Note: the PDK is modified. The flow below ran on IHP SG13G2 with a modified .lib file, in which the cells' delays, pin capacitances and power were randomly rescaled. The results are therefore not those of the original IHP SG13G2. The other PDK files (.lef, .gds, wire RC) are unchanged.

$ cat src/rtl/multicycle_control.sv
// Multicycle RISC-V control FSM: sequences fetch/decode/execute/memory/writeback
// over a shared ALU and a single memory port, with wait states and an illegal-op trap.
module multicycle_control #(
    parameter bit MEM_HANDSHAKE = 1'b1,
    parameter bit EXT_OPS       = 1'b1
) (
    input  logic       clk,
    input  logic       rst_n,
    input  logic [6:0] op,
    input  logic [2:0] funct3,
    input  logic       funct7b5,
    input  logic       Zero,
    input  logic       Neg,
    input  logic       mem_ready,
    output logic       PCWrite,
    output logic       AdrSrc,
    output logic       MemRead,
    output logic       MemWrite,
    output logic       IRWrite,
    output logic       RegWrite,
    output logic [1:0] ResultSrc,
    output logic [1:0] ALUSrcA,
    output logic [1:0] ALUSrcB,
    output logic [2:0] ALUControl,
    output logic [2:0] ImmSrc,
    output logic       retire,
    output logic       illegal
);

    typedef enum logic [3:0] {
        FETCH    = 4'd0,
        DECODE   = 4'd1,
        MEMADR   = 4'd2,
        MEMREAD  = 4'd3,
        MEMWB    = 4'd4,
        MEMWRITE = 4'd5,
        EXECR    = 4'd6,
        EXECI    = 4'd7,
        ALUWB    = 4'd8,
        BRANCH   = 4'd9,
        JAL      = 4'd10,
        LUI      = 4'd11,
        TRAP     = 4'd12
    } state_t;

    localparam logic [6:0] OP_LOAD  = 7'd3;
    localparam logic [6:0] OP_STORE = 7'd35;
    localparam logic [6:0] OP_R     = 7'd51;
    localparam logic [6:0] OP_I     = 7'd19;
    localparam logic [6:0] OP_BR    = 7'd99;
    localparam logic [6:0] OP_JAL   = 7'd111;
    localparam logic [6:0] OP_LUI   = 7'd55;

    localparam logic [2:0] ALU_ADD = 3'b000;
    localparam logic [2:0] ALU_SUB = 3'b001;
    localparam logic [2:0] ALU_OR  = 3'b010;
    localparam logic [2:0] ALU_AND = 3'b011;
    localparam logic [2:0] ALU_XOR = 3'b100;
    localparam logic [2:0] ALU_SLT = 3'b101;
    localparam logic [2:0] ALU_SLL = 3'b110;
    localparam logic [2:0] ALU_SRL = 3'b111;

    state_t     state_r;
    state_t     state_s;
    logic       done_s;
    logic       pc_write_s;
    logic       adr_src_s;
    logic       mem_read_s;
    logic       mem_write_s;
    logic       ir_write_s;
    logic       reg_write_s;
    logic       retire_s;
    logic       illegal_s;
    logic [1:0] result_src_s;
    logic [1:0] alu_src_a_s;
    logic [1:0] alu_src_b_s;
    logic [2:0] alu_ctrl_s;
    logic [2:0] imm_src_s;

    function automatic logic [2:0] alu_decode(input logic [2:0] f3, input logic op5,
                                              input logic f7b5);
        logic [2:0] ctl;
        case (f3)
            3'b000:  ctl = (op5 && f7b5) ? ALU_SUB : ALU_ADD;
            3'b010:  ctl = ALU_SLT;
            3'b110:  ctl = ALU_OR;
            3'b111:  ctl = ALU_AND;
            3'b100:  ctl = EXT_OPS ? ALU_XOR : ALU_ADD;
            3'b001:  ctl = EXT_OPS ? ALU_SLL : ALU_ADD;
            3'b101:  ctl = EXT_OPS ? ALU_SRL : ALU_ADD;
            default: ctl = ALU_ADD;
        endcase
        return ctl;
    endfunction

    // Flags come from rs1 - rs2; blt/bge use the raw MSB with no overflow correction.
    function automatic logic branch_taken(input logic [2:0] f3, input logic z, input logic n);
        logic taken;
        case (f3)
            3'b000:  taken = z;
            3'b001:  taken = EXT_OPS ? !z : 1'b0;
            3'b100:  taken = EXT_OPS ? n : 1'b0;
            3'b101:  taken = EXT_OPS ? !n : 1'b0;
            default: taken = 1'b0;
        endcase
        return taken;
    endfunction

    assign done_s = MEM_HANDSHAKE ? mem_ready : 1'b1;

    // State register.
    always_ff @(posedge clk or negedge rst_n) begin
        if (!rst_n) begin
            state_r <= FETCH;
        end else begin
            state_r <= state_s;
        end
    end

    // Next-state and per-state control decode.
    always_comb begin
        state_s      = state_r;
        pc_write_s   = 1'b0;
        adr_src_s    = 1'b0;
        mem_read_s   = 1'b0;
        mem_write_s  = 1'b0;
        ir_write_s   = 1'b0;
        reg_write_s  = 1'b0;
        retire_s     = 1'b0;
        illegal_s    = 1'b0;
        result_src_s = 2'b00;
        alu_src_a_s  = 2'b00;
        alu_src_b_s  = 2'b00;
        alu_ctrl_s   = ALU_ADD;
        case (state_r)
            FETCH: begin
                mem_read_s   = 1'b1;
                alu_src_b_s  = 2'b10;
                result_src_s = 2'b10;
                ir_write_s   = done_s;
                pc_write_s   = done_s;
                state_s      = done_s ? DECODE : FETCH;
            end
            DECODE: begin
                alu_src_a_s = 2'b01;
                alu_src_b_s = 2'b01;
                case (op)
                    OP_LOAD, OP_STORE: state_s = MEMADR;
                    OP_R:              state_s = EXECR;
                    OP_I:              state_s = EXECI;
                    OP_BR:             state_s = BRANCH;
                    OP_JAL:            state_s = JAL;
                    OP_LUI:            state_s = EXT_OPS ? LUI : TRAP;
                    default:           state_s = TRAP;
                endcase
            end
            MEMADR: begin
                alu_src_a_s = 2'b10;
                alu_src_b_s = 2'b01;
                state_s     = (op == OP_LOAD) ? MEMREAD : MEMWRITE;
            end
            MEMREAD: begin
                adr_src_s  = 1'b1;
                mem_read_s = 1'b1;
                state_s    = done_s ? MEMWB : MEMREAD;
            end
            MEMWB: begin
                result_src_s = 2'b01;
                reg_write_s  = 1'b1;
                retire_s     = 1'b1;
                state_s      = FETCH;
            end
            MEMWRITE: begin
                adr_src_s   = 1'b1;
                mem_write_s = 1'b1;
                retire_s    = done_s;
                state_s     = done_s ? FETCH : MEMWRITE;
            end
            EXECR: begin
                alu_src_a_s = 2'b10;
                alu_ctrl_s  = alu_decode(funct3, op[5], funct7b5);
                state_s     = ALUWB;
            end
            EXECI: begin
                alu_src_a_s = 2'b10;
                alu_src_b_s = 2'b01;
                alu_ctrl_s  = alu_decode(funct3, op[5], funct7b5);
                state_s     = ALUWB;
            end
            LUI: begin
                alu_src_a_s = 2'b11;
                alu_src_b_s = 2'b01;
                state_s     = ALUWB;
            end
            ALUWB: begin
                reg_write_s = 1'b1;
                retire_s    = 1'b1;
                state_s     = FETCH;
            end
            BRANCH: begin
                alu_src_a_s = 2'b10;
                alu_ctrl_s  = ALU_SUB;
                retire_s    = 1'b1;
                pc_write_s  = branch_taken(funct3, Zero, Neg);
                state_s     = FETCH;
            end
            JAL: begin
                // PC <- target held in ALUOut; ALU forms OldPC+4 for the link write.
                alu_src_a_s = 2'b01;
                alu_src_b_s = 2'b10;
                pc_write_s  = 1'b1;
                state_s     = ALUWB;
            end
            TRAP: begin
                illegal_s = 1'b1;
                state_s   = TRAP;
            end
            default: begin
                illegal_s = 1'b1;
                state_s   = TRAP;
            end
        endcase
    end

    // Immediate format follows the opcode in every state.
    always_comb begin
        case (op)
            OP_STORE: imm_src_s = 3'b001;
            OP_BR:    imm_src_s = 3'b010;
            OP_JAL:   imm_src_s = 3'b011;
            OP_LUI:   imm_src_s = 3'b100;
            default:  imm_src_s = 3'b000;
        endcase
    end

    // Enables are gated by rst_n so nothing writes while reset is held.
    assign PCWrite    = pc_write_s  & rst_n;
    assign MemRead    = mem_read_s  & rst_n;
    assign MemWrite   = mem_write_s & rst_n;
    assign IRWrite    = ir_write_s  & rst_n;
    assign RegWrite   = reg_write_s & rst_n;
    assign retire     = retire_s    & rst_n;
    assign illegal    = illegal_s   & rst_n;
    assign AdrSrc     = adr_src_s;
    assign ResultSrc  = result_src_s;
    assign ALUSrcA    = alu_src_a_s;
    assign ALUSrcB    = alu_src_b_s;
    assign ALUControl = alu_ctrl_s;
    assign ImmSrc     = imm_src_s;

endmodule
$ cat config.mk
export PLATFORM = ihp-sg13g2
export DESIGN_NAME = multicycle_control
export DESIGN_NICKNAME = d
export VERILOG_FILES = /design/src/rtl/multicycle_control.sv
export SDC_FILE = /design/constraint.sdc
export NUM_CORES = 1
export LEC_CHECK = 0
export BUFFER_PORTS_ARGS = -buffer_cell sg13g2_buf_2
export CAP_MARGIN = 15
export CORE_AREA = 24 24 87 90
export CTS_CLUSTER_DIAMETER = 50
export CTS_CLUSTER_SIZE = 5
export DETAILED_ROUTE_END_ITERATION = 10
export DIE_AREA = 0 0 111 114
export GPL_TIMING_DRIVEN = 0
export LIB_FILES = /design/modified/sg13g2_stdcell_typ_1p20V_25C.lib
export PLACE_DENSITY_LB_ADDON = 0.15
export SLEW_MARGIN = 30
export SYNTH_ARGS = -nofsm -noshare
export SYNTH_HDL_FRONTEND = slang
export SYNTH_SLANG_ARGS = --single-unit
$ cat constraint.sdc
create_clock -name clk -period 1.19 [get_ports clk]
set_clock_uncertainty 0.2 [all_clocks]
set_input_delay 0 -clock clk [delete_from_list [all_inputs] [get_ports clk]]
set_output_delay 0 -clock clk [all_outputs]
set_load 0.01 [all_outputs]
$ cat ihp-sg13g2_excerpts/config.mk
# Excerpt of ihp-sg13g2/config.mk
# A value set with ?= is a default, which the design's own settings replace.
export DONT_USE_CELLS += \
sg13g2_lgcp_1 \
sg13g2_sighold \
sg13g2_slgcp_1 \
sg13g2_dfrbp_2
export MIN_ROUTING_LAYER    ?= Metal2
export MAX_ROUTING_LAYER    ?= Metal5
$ cat ihp-sg13g2_excerpts/tech.lef
# Excerpt of ihp-sg13g2/lef/sg13g2_tech.lef
LAYER Metal1
  TYPE ROUTING ;
  DIRECTION HORIZONTAL ;
  PITCH 0.42 ;
  WIDTH 0.16 ;
END Metal1
LAYER Metal2
  TYPE ROUTING ;
  DIRECTION VERTICAL ;
  PITCH 0.48 ;
  WIDTH 0.20 ;
END Metal2
LAYER Metal3
  TYPE ROUTING ;
  DIRECTION HORIZONTAL ;
  PITCH 0.42 ;
  WIDTH 0.20 ;
END Metal3
LAYER Metal4
  TYPE ROUTING ;
  DIRECTION VERTICAL ;
  PITCH 0.48 ;
  WIDTH 0.20 ;
END Metal4
LAYER Metal5
  TYPE ROUTING ;
  DIRECTION HORIZONTAL ;
  PITCH 0.42 ;
  WIDTH 0.20 ;
END Metal5
# Excerpt of ihp-sg13g2/lef/sg13g2_stdcell.lef
SITE CoreSite
  CLASS CORE ;
  SIZE 0.48 BY 3.78 ;
END CoreSite
$ cat ihp-sg13g2_excerpts/setRC.tcl
# Excerpt of ihp-sg13g2/setRC.tcl
# Resistance in kohm and capacitance in pF, per um of wire. Final timing uses extracted values instead.
set_layer_rc -layer Metal2 -resistance 2.53519E-03 -capacitance 1.69121E-04
set_layer_rc -layer Metal3 -resistance 1.54329E-03 -capacitance 1.82832E-04
set_layer_rc -layer Metal4 -resistance 6.31424E-04 -capacitance 1.66454E-04
set_layer_rc -layer Metal5 -resistance 6.84051E-04 -capacitance 8.57431E-05
set_wire_rc -signal -resistance 2.07259E-03 -capacitance 1.73072E-04
set_wire_rc -clock -resistance 2.48603E-03 -capacitance 1.44812E-04
$ cat ihp-sg13g2_excerpts/modified/cells.lib
/* modified .lib (not the original values) */
/* Excerpt of the modified library that the flow read. It holds, for a selection of cell families,
   the type with the most instances after synthesis of the first run. It also covers part of the
   worst setup path after synthesis of the first run. Some of that path's arcs have their delay
   table, with only the index points near the path's slews and loads. Where several tables fit an
   arc's edges, the slowest sets its delay; tables that set no delay on this path are left out. The
   other tables are samples, cut to their first index points. Other cells, attributes and tables are
   omitted. */
/* /design/modified/sg13g2_stdcell_typ_1p20V_25C.lib (modified) */
library (sg13g2_stdcell_typ_1p20V_25C) {
  delay_model : table_lookup;
  capacitive_load_unit (1,pf);
  leakage_power_unit : "1pW";
  time_unit : "1ns";
  voltage_unit : "1V";
  nom_voltage : 1.2;
  power_lut_template (POWER_7x7ds1) {
    variable_1 : input_transition_time;
    variable_2 : total_output_net_capacitance;
  }
  lu_table_template (TIMING_DELAY_7x7ds1) {
    variable_1 : input_net_transition;
    variable_2 : total_output_net_capacitance;
  }
  power_lut_template (passive_POWER_7x1ds1) {
    variable_1 : input_transition_time;
  }
  cell (sg13g2_a21oi_1) {
    area : 9.072;
    cell_leakage_power : 59.528;
    pin (Y) {
      direction : "output";
      function : "!((A1*A2)+B1)";
      timing () {
        related_pin : "A1";
        timing_sense : negative_unate;
        timing_type : combinational;
        cell_rise (TIMING_DELAY_7x7ds1) {
          index_1 ("0.0186, 0.0966");
          index_2 ("0.001, 0.0234");
          values ( \
            "0.041281, 0.157259", \
            "0.0639301, 0.185823" \
          );
        }
      }
      internal_power () {
        related_pin : "B1";
        rise_power (POWER_7x7ds1) {
          index_1 ("0.0186, 0.0966, 0.174");
          index_2 ("0.001, 0.0234, 0.039");
          values ( \
            "0.00154335, 0.00185128, 0.00182287", \
            "0.00150244, 0.00168001, 0.00171306", \
            "0.00160842, 0.00162732, 0.00166827" \
          );
        }
      }
    }
    pin (A1) {
      direction : "input";
      capacitance : 0.00201933;
    }
    pin (A2) {
      direction : "input";
      capacitance : 0.00204316;
    }
    pin (B1) {
      direction : "input";
      capacitance : 0.00192845;
    }
  }
  cell (sg13g2_and2_1) {
    area : 9.072;
    cell_leakage_power : 78.4377;
    pin (X) {
      direction : "output";
      function : "(A*B)";
      timing () {
        related_pin : "A";
        timing_sense : positive_unate;
        timing_type : combinational;
        cell_rise (TIMING_DELAY_7x7ds1) {
          index_1 ("0.0186, 0.0966, 0.174");
          index_2 ("0.001, 0.0234, 0.039");
          values ( \
            "0.0828719, 0.168853, 0.223481", \
            "0.123109, 0.210306, 0.26484", \
            "0.149514, 0.237744, 0.29256" \
          );
        }
      }
    }
    pin (A) {
      direction : "input";
      capacitance : 0.00175437;
    }
    pin (B) {
      direction : "input";
      capacitance : 0.00174992;
    }
  }
  cell (sg13g2_buf_2) {
    area : 9.072;
    cell_leakage_power : 107.112;
    pin (X) {
      direction : "output";
      function : "A";
      timing () {
        related_pin : "A";
        timing_sense : positive_unate;
        timing_type : combinational;
        cell_rise (TIMING_DELAY_7x7ds1) {
          index_1 ("0.0186, 0.0966");
          index_2 ("0.001, 0.0468");
          values ( \
            "0.0751315, 0.169111", \
            "0.125301, 0.220729" \
          );
        }
      }
    }
    pin (A) {
      direction : "input";
      capacitance : 0.00267165;
    }
  }
  cell (sg13g2_dfrbpq_1) {
    area : 48.9888;
    cell_leakage_power : 530.937;
    pin (Q) {
      direction : "output";
      function : "IQ";
      timing () {
        related_pin : "CLK";
        timing_sense : non_unate;
        timing_type : rising_edge;
        cell_rise (TIMING_DELAY_7x7ds1) {
          index_1 ("0.0186, 0.0966");
          index_2 ("0.0234, 0.039");
          values ( \
            "0.33455, 0.399957", \
            "0.39215, 0.457732" \
          );
        }
      }
    }
    pin (CLK) {
      direction : "input";
      capacitance : 0.00243732;
      internal_power () {
        rise_power (passive_POWER_7x1ds1) {
          index_1 ("0.0186, 0.0966");
          values ( \
            "0.0109363, 0.0105539" \
          );
        }
      }
    }
    pin (D) {
      direction : "input";
      capacitance : 0.00124927;
    }
    pin (RESET_B) {
      direction : "input";
      capacitance : 0.00447626;
    }
    ff (IQ,IQN) {
      clear : "RESET_B'";
      clocked_on : "CLK";
      next_state : "D";
    }
  }
  cell (sg13g2_inv_1) {
    area : 5.4432;
    cell_leakage_power : 36.5419;
    pin (Y) {
      direction : "output";
      function : "!(A)";
      timing () {
        related_pin : "A";
        timing_sense : negative_unate;
        timing_type : combinational;
        cell_rise (TIMING_DELAY_7x7ds1) {
          index_1 ("0.0186, 0.0966, 0.174");
          index_2 ("0.001, 0.0234");
          values ( \
            "0.0228268, 0.0942356", \
            "0.0442151, 0.141391", \
            "0.0548998, 0.178743" \
          );
        }
      }
    }
    pin (A) {
      direction : "input";
      capacitance : 0.00226529;
    }
  }
  cell (sg13g2_mux2_1) {
    area : 18.144;
    cell_leakage_power : 231.559;
    pin (X) {
      direction : "output";
      function : "(!S*A0)+(S*A1)";
      timing () {
        related_pin : "A0";
        timing_sense : positive_unate;
        timing_type : combinational;
        cell_rise (TIMING_DELAY_7x7ds1) {
          index_1 ("0.0186, 0.0966");
          index_2 ("0.001, 0.0234");
          values ( \
            "0.0894269, 0.169364", \
            "0.129626, 0.209939" \
          );
        }
      }
    }
    pin (A0) {
      direction : "input";
      capacitance : 0.00216883;
    }
    pin (A1) {
      direction : "input";
      capacitance : 0.00225;
    }
    pin (S) {
      direction : "input";
      capacitance : 0.00393924;
    }
  }
  cell (sg13g2_nand2_1) {
    area : 7.2576;
    cell_leakage_power : 82.0581;
    pin (Y) {
      direction : "output";
      function : "!(A*B)";
      timing () {
        related_pin : "A";
        timing_sense : negative_unate;
        timing_type : combinational;
        cell_fall (TIMING_DELAY_7x7ds1) {
          index_1 ("0.0186, 0.0966, 0.174");
          index_2 ("0.001, 0.0234");
          values ( \
            "0.0280388, 0.115452", \
            "0.049226, 0.154007", \
            "0.0611686, 0.187114" \
          );
        }
      }
    }
    pin (A) {
      direction : "input";
      capacitance : 0.00222217;
    }
    pin (B) {
      direction : "input";
      capacitance : 0.00229315;
    }
  }
  cell (sg13g2_nor2_1) {
    area : 7.2576;
    cell_leakage_power : 72.1434;
    pin (Y) {
      direction : "output";
      function : "!(A+B)";
    }
    pin (A) {
      direction : "input";
      capacitance : 0.00215888;
    }
    pin (B) {
      direction : "input";
      capacitance : 0.00207253;
    }
  }
  cell (sg13g2_nor2b_2) {
    area : 12.7008;
    pin (Y) {
      direction : "output";
      function : "!(A+!B_N)";
      timing () {
        related_pin : "B_N";
        timing_sense : positive_unate;
        timing_type : combinational;
        cell_rise (TIMING_DELAY_7x7ds1) {
          index_1 ("0.0966, 0.174");
          index_2 ("0.001, 0.0468");
          values ( \
            "0.120082, 0.259691", \
            "0.146085, 0.286511" \
          );
        }
      }
    }
    pin (A) {
      direction : "input";
      capacitance : 0.00402687;
    }
    pin (B_N) {
      direction : "input";
      capacitance : 0.00190313;
    }
  }
  cell (sg13g2_nor3_1) {
    area : 9.072;
    pin (Y) {
      direction : "output";
      function : "!(A+B+C)";
      timing () {
        related_pin : "C";
        timing_sense : negative_unate;
        timing_type : combinational;
        cell_rise (TIMING_DELAY_7x7ds1) {
          index_1 ("0.0186, 0.0966, 0.174");
          index_2 ("0.001, 0.0234");
          values ( \
            "0.0566191, 0.26358", \
            "0.0823258, 0.29388", \
            "0.0992896, 0.325116" \
          );
        }
      }
    }
    pin (A) {
      direction : "input";
      capacitance : 0.0021378;
    }
    pin (B) {
      direction : "input";
      capacitance : 0.0021458;
    }
    pin (C) {
      direction : "input";
      capacitance : 0.00205812;
    }
  }
  cell (sg13g2_o21ai_1) {
    area : 9.072;
    cell_leakage_power : 77.2504;
    pin (Y) {
      direction : "output";
      function : "!((A1+A2)*B1)";
      timing () {
        related_pin : "B1";
        timing_sense : negative_unate;
        timing_type : combinational;
        when : "(!A1 * A2)";
        cell_rise (TIMING_DELAY_7x7ds1) {
          index_1 ("0.0186, 0.0966");
          index_2 ("0.001, 0.0234");
          values ( \
            "0.030143, 0.119442", \
            "0.0574908, 0.169344" \
          );
        }
      }
      internal_power () {
        related_pin : "B1";
        rise_power (POWER_7x7ds1) {
          index_1 ("0.0186, 0.0966");
          index_2 ("0.001, 0.0234, 0.039");
          values ( \
            "0.00195054, 0.00254204, 0.00253326", \
            "0.0017739, 0.00227019, 0.00231508" \
          );
        }
      }
    }
    pin (A1) {
      direction : "input";
      capacitance : 0.00252866;
    }
    pin (A2) {
      direction : "input";
      capacitance : 0.00250545;
    }
    pin (B1) {
      direction : "input";
      capacitance : 0.00240722;
    }
  }
  cell (sg13g2_or2_1) {
    area : 9.072;
    cell_leakage_power : 68.937;
    pin (X) {
      direction : "output";
      function : "(A+B)";
      timing () {
        related_pin : "A";
        timing_sense : positive_unate;
        timing_type : combinational;
        cell_rise (TIMING_DELAY_7x7ds1) {
          index_1 ("0.0186, 0.0966");
          index_2 ("0.001, 0.0234");
          values ( \
            "0.0800407, 0.173724", \
            "0.132813, 0.22724" \
          );
        }
      }
    }
    pin (A) {
      direction : "input";
      capacitance : 0.00167875;
    }
    pin (B) {
      direction : "input";
      capacitance : 0.00156204;
    }
  }
  cell (sg13g2_xor2_1) {
    area : 14.5152;
    cell_leakage_power : 184.817;
    pin (X) {
      direction : "output";
      function : "(A^B)";
      timing () {
        related_pin : "A";
        timing_sense : non_unate;
        timing_type : combinational;
        cell_rise (TIMING_DELAY_7x7ds1) {
          index_1 ("0.0186, 0.0966");
          index_2 ("0.001, 0.0234");
          values ( \
            "0.0722332, 0.23452", \
            "0.107428, 0.275233" \
          );
        }
      }
    }
    pin (A) {
      direction : "input";
      capacitance : 0.00407914;
    }
    pin (B) {
      direction : "input";
      capacitance : 0.00364628;
    }
  }
}
Results with the modified .lib:
; The excerpt's cells in the synthesized netlist of the first run
[synth_cells_by_type]
columns = lib_cell, n, area_um2
row1 = o21ai_1, 12, 108.9
row2 = nor2_1, 12, 87.1
row3 = a21oi_1, 10, 90.7
row4 = nand2_1, 10, 72.6
row5 = nor3_1, 6, 54.4
row6 = xor2_1, 5, 72.6
row7 = and2_1, 5, 45.4
row8 = dfrbpq_1, 4, 196.0
row9 = mux2_1, 3, 54.4
row10 = inv_1, 3, 16.3
row11 = buf_2, 2, 18.1
row12 = nor2b_2, 1, 12.7
row13 = or2_1, 1, 9.1
row14 = types not in the excerpt (14), 37, 400.9
row15 = total, 111, 1239.1

; Cell delays on the worst setup path before layout of the first run
; OpenSTA, ideal clock, no wires.
[synth_launch]
path_type = reg-to-reg
launch_clock_arrival_ns = 0.0000
[synth_arcs]
columns = lib_cell, arc, edges, in_slew_ns, fanout, output_load_pF, cell_delay_ns
row1 = dfrbpq_1, CLK to Q, rise to rise, 0.0000, 10, 0.0238, 0.3227
row2 = nor2b_2, B_N to Y, rise to rise, 0.1584, 6, 0.0133, 0.1785
row3 = nand2_1, B to Y, rise to fall, 0.0940, 4, 0.0086, 0.0879
row4 = nor3_1, C to Y, fall to rise, 0.0630, 1, 0.0022, 0.0830
row5 = nand2_1, A to Y, rise to fall, 0.0774, 1, 0.0023, 0.0500
row6 = o21ai_1, B1 to Y, fall to rise, 0.0348, 1, 0.0012, 0.0368
[synth_capture]
t_arrival_ns = 0.7589
t_required_ns = 0.7949
path_slack_ns = 0.0360

Results with the modified .lib:
==> impl_metrics.yaml, run 1 <==
sta:
  worst_slack_ns: -0.274
  whs_ns: -0.0133
  finalCritPeriodShare_pct: 123
  timing.fmax_ghz: 0.683
  drv_fanout: 0
  setup_tns_ns: -2.82
  drv_slew: 0
  relSlewSlack_pct: 91.7
  rsz0062_at_grt: "true"
  tightestPinTransition_ns: 0.208
  setup_viol: 20
  finalHoldViolCount: 1
  fin_crit_ns: 1.46
drt:
  dr_total_vias: 1003
  drtAntennaViolNets: 0
  viasPerCell: 5.54
  wl_per_cell_um: 22.5
  drtIter0Drc: 95
  drc: 0
  totalWireLength_mm: 4.06
  first_pass_iters: 4
yosys:
  yosysWarnings: 1
  seq_area_frac_synth_pct: 15.8
  synth.avg_cell_area_um2: 11.2
  synth_area_leader_cell: "dfrbpq_1"
  synth_common_cells: "nor2_1, o21ai_1, a21oi_1, nand2_1, nand2b_1"
  synth_nets: 127
  synth.top_cell.area_share_pct: 15.8
  ys_top_cells_by_area: "dfrbpq_1, o21ai_1, a21oi_1, nor2_1, nand2_1"
  synth_area_mm2: 0.00124
  ys_ff_latch: 4
  syn_inst: 111
  ys_types: 27
  synthFlopType: "dfrbpq_1"
power:
  power_density_mw_per_mm2: 525
  vdd_drop_max_mv: 2.23
  p_total_mw: 1.15
  p_leak_nw: 106
layout:
  nets: 199
  drive_above_1_share_pct: 41.4
  fillers: 224
  diodes: 0
  largest_reg_flops: 4
  regMostFlops: "state_r"
  largestRegisters: "state_r (4)"
  area_growth_pct: 77.3
worst_setup_path:
  timing.critical_path.buf_inv: 3
  cp_max_fo: 5
  critPathKind: "reg -> reg"
  slowest_stage: "dfrbpq_2"
  endpoint_kind: "flip-flop"
  cp.required_ns: 0.95
  critPathMaxStageDelay_ns: 0.30
  cpLargestDelayFamily: "buffers and inverters"
  critPathLaunchType: "flip-flop"
  reg2reg_from: "state_r[1]"
  worstRegToRegCells: 8
  r2r_slack_ns: -0.27
  path_cells: "buf_8 > buf_1 > nor2b_2 > buf_1 > nand2_2 > nor3_2 > nand2_2 > o21ai_1"
  cp.arrival_ns: 1.22
  critical_path.reg2reg.endpoint: "state_r[0]"
clock_network:
  cts_buffers: 3
  clk_pin_slew_ns: 0.04
  clk_path_buf_depth: 2
  clock-sinks: 4
  root_buffer: "buf_2"
  clk_latency_ns: 0.18
  cts_max_level: 1
  cts_tree: "built"
floorplanning:
  die_x_um: 111
  row_count: 16
  dieArea_mm2: 0.0127
  taps: 0
  ioPinCount: 36
  core_mm2: 0.00380
  initial_utilization_pct: 32.6
  die_y_um: 114
worst_hold_path:
  hold_end: "state_r[1]"
  min_from: "op[1]"
  hp-class: "in -> reg"
  min_delay_path_depth: 5
outcome:
  status: "finished with violations"
  violations: "hold timing, setup timing"
grt:
  grt_pass1_vias: 987
  overflow: 0
  grtUsageTotal_pct: 4.27
  antenna_found_initial: 0
  grt_max_degree: 9
  grt_pass1_wl_mm: 6.18
job:
  maxCapViolations: 0
place:
  port_buffers: 35
  gp_congestion: 0.516
  dp_hpwl_mm: 3.04
[kinds of logic after synthesis]
| group | synth area share [%] |
|---|---|
| buf+inv | 4.69 |
| flops | 15.8 |
| compound gates | 19.8 |
| simple gates | 48.3 |
| mux | 4.39 |
| xor+xnor | 7.03 |
[layer usage]
layer	vias to the layer above	GRT usage, %	wire length, um
Metal1	534	-	-
Metal2	455	11.7	2260
Metal3	14	6.17	1760
Metal4	0	0	44
Metal5	-	0	0
[power breakdown]
part	internal, mW	switching (mW)
Sequential	0.244	0.0262
Combinational	0.430	0.376
Clock	0.0474	0.0296
[cell type report]
class | count | area, um2 | share of cell area (%)
clock buffers | 3 | 27.2 | 1.24
inverters | 3 | 18.1 | 0.826
plain buffers | 3 | 92.5 | 4.21
flip-flops and latches | 4 | 203 | 9.25
multi-input cells | 101 | 1070 | 48.7
repair buffers | 67 | 786 | 35.8
[worst min-delay path, cell delays in order]
cell	delay, ns
buf_2	0.09
nand4_1	0.05
o21ai_1	0.07
nand3_1	0.04
o21ai_1	0.06
[per-stage QoR]
step / std cells / area [um2] / worst slack (ns) / util, %
after floorplan: 111 / 1240 / 0.0359 / -
after global placement: 146 / 1560 / -0.140 / 40.9
after detailed placement: 152 / 1600 / -0.399 / 42.1
after CTS: 173 / 2060 / -0.187 / 54.3
after global routing: 181 / 2200 / -0.342 / 57.8
final: 181 / 2200 / -0.274 / 57.8
[cell usage in the layout (no fill, tap or decap), types with 5 or more instances in the layout]
master         count
nor2_1             7
xor2_1             5
a21oi_1            9
nand2_2            7
buf_8              6
nor2_2             6
nor2b_1            6
buf_1             18
nand2b_1           8
o21ai_1           12
dlygate4sd3_1      6
buf_2             39
and2_1             5
[worst max path at each step]
stage	startpoint	cells after the start	slack, ns	end
2_1_floorplan	state_r[0]	5	0.04	state_r[0]
3_3_place_gp	state_r[0]	5	-0.14	state_r[0]
3_5_place_dp	state_r[1]	6	-0.40	state_r[2]
4_1_cts	state_r[1]	6	-0.19	ALUSrcB[0]
5_1_grt	state_r[1]	8	-0.34	state_r[0]
6_report	state_r[1]	8	-0.27	state_r[0]
[what timing repair did]
| item | CTS | global route |
|---|---|---|
| setup buffers | 12 | 9 |
| setup endpoints to repair | 21 | 21 |
| resized for setup | 36 | 10 |
| cloned | 0 | 0 |
| pin swaps | 14 | 9 |
| hold buffers | 6 | 0 |
| hold endpoints to repair | 7 | 0 |
(Power assumes the default switching activity.)
==> inputs of run 2 (changes only) <==
--- a/config.mk
+++ b/config.mk
@@ -9,12 +9,12 @@
 export CAP_MARGIN = 15
 export CORE_AREA = 24 24 87 90
 export CTS_CLUSTER_DIAMETER = 50
-export CTS_CLUSTER_SIZE = 5
 export DETAILED_ROUTE_END_ITERATION = 10
 export DIE_AREA = 0 0 111 114
 export GPL_TIMING_DRIVEN = 0
 export LIB_FILES = /design/modified/sg13g2_stdcell_typ_1p20V_25C.lib
 export PLACE_DENSITY_LB_ADDON = 0.15
+export SKIP_CTS_REPAIR_TIMING = 1
 export SLEW_MARGIN = 30
 export SYNTH_ARGS = -nofsm -noshare
 export SYNTH_HDL_FRONTEND = slang
Results with the modified .lib:
==> run 2 against run 1 <==
  * The run still ends with hold timing, setup timing unresolved
  * Critical endpoint is now state_r[3]
  * Register-to-register slack improved by 0.095 ns
  * Clock power down 2%
  * Sequential cell count unchanged
  * Worst setup slack better by 0.095 ns
  * Maximum frequency grew 6.9%
  * First-iteration DRC count is 44% lower
  * Largest power group unchanged
  * Sequential share of layout area increased by 0.76 points
  * Critical path depth did not move
  * Die area is the same
  * Combinational power decreased by 5.8%
==> impl_metrics.yaml, run 2 (synthesis results as in run 1) <==
outcome:
  status: "finished with violations"
  violations: "hold timing, setup timing"
worst_setup_path:
  cp.required_ns: 0.98
  worst-path-stages: 8
  timing.critical_path.buf_inv: 5
  slowest_stage: "dfrbpq_2"
  critPathMaxStageDelay_ns: 0.29
  worstRegToRegCells: 8
  cpLargestDelayFamily: "buffers and inverters"
  cp_max_fo: 8
  path_cells: "buf_8 > buf_16 > buf_16 > buf_1 > o21ai_1 > inv_1 > a21oi_1 > o21ai_1"
  endpoint_kind: "flip-flop"
  cp.arrival_ns: 1.16
  critPathLaunchType: "flip-flop"
  critPathKind: "reg -> reg"
layout:
  mostFrequentLayoutCells: "buf_2, o21ai_1, buf_1"
  nets: 190
  instances_no_fill: 172
  regMostFlops: "state_r"
  layout_commonest_cell: "buf_2"
  final_util_pct: 53.4
  area_growth_pct: 63.8
  fillers: 247
  multi_input_area_mm2: 0.00103
  diodes: 0
  drive_above_1_share_pct: 39.5
  largestRegisters: "state_r (4)"
  largest_reg_flops: 4
  final_cell_area_mm2: 0.00203
  final-seq-area_um2: 203
place:
  dp_hpwl_mm: 3.04
  post_dp_cell_area_mm2: 0.00160
  port_buffers: 35
  dp_cells: 152
  dp_slack_ns: -0.399
  gp_congestion: 0.516
floorplanning:
  core_mm2: 0.00380
  die_y_um: 114
  row_count: 16
  die_x_um: 111
  taps: 0
  ioPinCount: 36
  dieArea_mm2: 0.0127
  initial_utilization_pct: 32.6
sta:
  finalCritPeriodShare_pct: 115
  relSlewSlack_pct: 91.7
  worst_slack_ns: -0.179
  drv_slew: 0
  whs_ns: -0.00956
  rsz0062_at_grt: "true"
  timing.fmax_ghz: 0.730
  finalHoldViolCount: 1
  tightestPinTransition_ns: 0.208
  setup_viol: 21
  fin_crit_ns: 1.37
  drv_fanout: 0
clock_network:
  cts_max_level: 1
  root_buffer: "buf_2"
  cts_buffers: 3
  clock-sinks: 4
  clk_path_buf_depth: 2
  clk_latency_ns: 0.18
  cts_tree: "built"
  clk_pin_slew_ns: 0.04
drt:
  top_layer: "Metal4"
  drtIter0Drc: 53
  drtAntennaViolNets: 0
  dr_total_vias: 962
  viasPerCell: 5.59
  metal4WireLength_um: 103
  wl_metal2_mm: 2.16
  wl_per_cell_um: 22.9
  totalWireLength_mm: 3.95
  drc: 0
  wl_metal3_mm: 1.68
  first_pass_iters: 4
grt:
  overflow: 0
  grt_max_degree: 9
  grt_pass1_vias: 879
  grt_pass1_wl_mm: 5.45
  antenna_found_initial: 0
  grtUsageTotal_pct: 3.76
power:
  vdd_drop_max_mv: 2.04
  p_total_mw: 1.11
  power_density_mw_per_mm2: 546
  p_leak_nw: 112
worst_hold_path:
  min_delay_path_depth: 5
  hp-class: "in -> reg"
job:
  maxCapViolations: 0
[run 2: cell count changes in the layout (fill, tap and decap cells not counted), sizes merged]
cell / delta
buf: -8
dlygate4sd3: -1
[run 2: per-stage QoR]
stage          hold slack (ns)  setup TNS (ns)
6_report              -0.00956           -2.27
2_1_floorplan           -0.160               0
3_5_place_dp            0.0827           -3.35
3_3_place_gp            0.0783          -0.403
5_1_grt                0.00498           -4.09
4_1_cts                -0.0912           -6.84
[run 2: final cells by class]
cell class	count	area share, %
Multi-Input combinational cell	101	50.8
Clock buffer	3	1.34
Sequential cell	4	10.0
Inverter	3	0.894
Timing Repair Buffer	58	33.2
Buffer	3	3.84
[run 2: report_power, final]
group          internal (mW)  total [mW]  switching (mW)
logic                  0.408       0.759           0.351
registers              0.244       0.273          0.0291
clock network         0.0474      0.0758          0.0283
total                  0.700        1.11           0.408
[run 2: final timing paths]
kind / startpoint / end / slack (ns)
worst max-delay path: state_r[1] / state_r[3] / -0.18
worst min-delay path: op[1] / state_r[1] / -0.01
worst max register to register: state_r[1] / state_r[3] / -0.18
worst min register to register: state_r[3] / state_r[1] / 0.34
max in group asynchronous: rst_n / state_r[3] / 0.21
min in group asynchronous: rst_n / state_r[0] / 0.55
[run 2: routing by layer]
metal	track usage (%)	up-vias
Metal3	5.80	19
Metal4	0	0
Metal5	0	-
Metal2	9.80	428
Metal1	-	515
[run 2: worst register-to-register path: cells and delay by family, from the launching register on]
kind            cells  stage delay (ns)
flops               1             0.29
compound gates      3             0.22
buf+inv             5             0.46
==> inputs of run 3 (changes only) <==
--- a/config.mk
+++ b/config.mk
@@ -13,6 +13,7 @@
 export DIE_AREA = 0 0 111 114
 export GPL_TIMING_DRIVEN = 0
 export LIB_FILES = /design/modified/sg13g2_stdcell_typ_1p20V_25C.lib
+export MAX_ROUTING_LAYER = Metal4
 export PLACE_DENSITY_LB_ADDON = 0.15
 export SKIP_CTS_REPAIR_TIMING = 1
 export SLEW_MARGIN = 30
Results with the modified .lib:
==> run 3 against run 2 <==
  * The run still ends with hold timing, setup timing unresolved
  * Highest routed layer unchanged
  * Power hardly changed
  * Largest power group unchanged
  * Die area did not move
  * Utilization unchanged
  * Via count increased by 0.31%
  * Clock-buffer cell count unchanged
  * Register-to-register slack barely moved
  * Sequential cell count is the same
  * Routed wire length decreased by 0.13%
  * Clock power hardly changed
  * First-iteration DRC count is 13% higher
  * Cell area stayed put
  * Combinational power about the same
==> impl_metrics.yaml, run 3 (synthesis results as in run 1) <==
clock_network:
  clk_pin_slew_ns: 0.04
  cts_max_level: 1
  cts_buffers: 3
  cts_tree: "built"
  clk_latency_ns: 0.18
  clock-sinks: 4
  root_buffer: "buf_2"
  clk_path_buf_depth: 2
sta:
  whs_ns: -0.00217
  finalHoldViolCount: 1
  tightestPinTransition_ns: 0.208
  relSlewSlack_pct: 91.7
  finalCritPeriodShare_pct: 115
  worst_slack_ns: -0.173
  drv_fanout: 0
  timing.fmax_ghz: 0.734
  rsz0062_at_grt: "true"
  setup_viol: 21
  fin_crit_ns: 1.36
  drv_slew: 0
power:
  internal_power_mw: 0.700
  p_total_mw: 1.11
  clockPowerShare_pct: 6.8
  power_frac_seq_pct: 24.6
  p_leak_nw: 112
  pwr-share-comb_pct: 68.5
  p_switching_mw: 0.408
  power_density_mw_per_mm2: 546
  vdd_drop_max_mv: 2.04
  swShare_pct: 36.8
floorplanning:
  die_y_um: 114
  taps: 0
  dieArea_mm2: 0.0127
  core_mm2: 0.00380
  initial_utilization_pct: 32.6
  ioPinCount: 36
  die_x_um: 111
  row_count: 16
worst_setup_path:
  endpoint_kind: "flip-flop"
  slowest_stage: "dfrbpq_2"
  worstRegToRegCells: 8
  cpLargestDelayFamily: "buffers and inverters"
  cp.arrival_ns: 1.15
  cp_max_fo: 8
  critPathKind: "reg -> reg"
  path_cells: "buf_8 > buf_16 > buf_16 > buf_1 > o21ai_1 > inv_1 > a21oi_1 > o21ai_1"
  cp.required_ns: 0.98
  timing.critical_path.buf_inv: 5
  critPathLaunchType: "flip-flop"
  worst-path-stages: 8
  critPathMaxStageDelay_ns: 0.29
grt:
  grtUsageTotal_pct: 5.25
  antenna_found_initial: 0
  overflow: 0
  grt_pass1_wl_mm: 5.46
  grt_pass1_vias: 882
  grt_max_degree: 9
place:
  dp_slack_ns: -0.399
  gp_congestion: 0.638
  port_buffers: 35
  dp_hpwl_mm: 3.04
drt:
  first_pass_iters: 4
  wl_per_cell_um: 22.9
  drc: 0
  dr_total_vias: 965
  totalWireLength_mm: 3.94
  drtAntennaViolNets: 0
  viasPerCell: 5.61
  drtIter0Drc: 60
layout:
  fillers: 247
  nets: 190
  layout_commonest_cell: "buf_2"
  diodes: 0
  largestRegisters: "state_r (4)"
  drive_above_1_share_pct: 39.5
  area_growth_pct: 63.8
  mostFrequentLayoutCells: "buf_2, o21ai_1, buf_1"
  largest_reg_flops: 4
  regMostFlops: "state_r"
outcome:
  violations: "hold timing, setup timing"
  status: "finished with violations"
job:
  maxCapViolations: 0
worst_hold_path:
  min_delay_path_depth: 5
  hp-class: "in -> reg"
run 3: cell counts in the layout (fill, tap and decap cells not counted):
Identical to the previous run, type by type.
run 3: stage by stage:
stage / setup TNS, ns / area [um2] / instances / hold WS, ns / util (%)
2_1_floorplan: 0 / 1240 / 111 / -0.160 / -
3_3_place_gp: -0.403 / 1560 / 146 / 0.0783 / 40.9
3_5_place_dp: -3.35 / 1600 / 152 / 0.0827 / 42.1
4_1_cts: -6.84 / 1630 / 155 / -0.0912 / 42.8
5_1_grt: -4.09 / 2030 / 172 / 0.00498 / 53.4
6_report: -2.27 / 2030 / 172 / -0.00217 / 53.4
run 3: area by class of cell:
cell class / count / area (um2) / area share, %
plain buffers: 3 / 78.0 / 3.84
clock buffers: 3 / 27.2 / 1.34
inverters: 3 / 18.1 / 0.894
multi-input cells: 101 / 1030 / 50.8
flip-flops and latches: 4 / 203 / 10.0
repair buffers: 58 / 673 / 33.2
run 3: worst register-to-register path, stage delays in order (launching register included):
cell      delay (ns)
dfrbpq_2        0.29
buf_8           0.13
buf_16          0.11
buf_16          0.10
buf_1           0.09
o21ai_1         0.09
inv_1           0.04
a21oi_1         0.06
o21ai_1         0.06
run 3: worst paths after layout:
check | startpoint | to | slack (ns)
worst max-delay path | state_r[1] | state_r[3] | -0.17
worst min-delay path | op[1] | state_r[1] | -0.002
worst max register to register | state_r[1] | state_r[3] | -0.17
worst min register to register | state_r[3] | state_r[1] | 0.34
max in group asynchronous | rst_n | state_r[3] | 0.21
min in group asynchronous | rst_n | state_r[0] | 0.55
run 3: power by group through the flow:
stage,Clock (mW),Combinational [mW],Sequential (mW)
2_1_floorplan,0,0.300,0.265
3_3_place_gp,0,0.510,0.278
3_5_place_dp,0,0.550,0.262
4_1_cts,0.0783,0.554,0.261
5_1_grt,0.0889,0.841,0.275
6_report,0.0756,0.759,0.273
run 3: layer usage:
metal | wire length [um] | part of all wire [%] | track usage [%] | up-vias
Metal1 | - | - | - | 516
Metal3 | 1680 | 43 | 5.77 | 13
Metal4 | 80 | 2.0 | 0 | 0
Metal5 | 0 | 0 | - | -
Metal2 | 2180 | 55 | 9.80 | 436
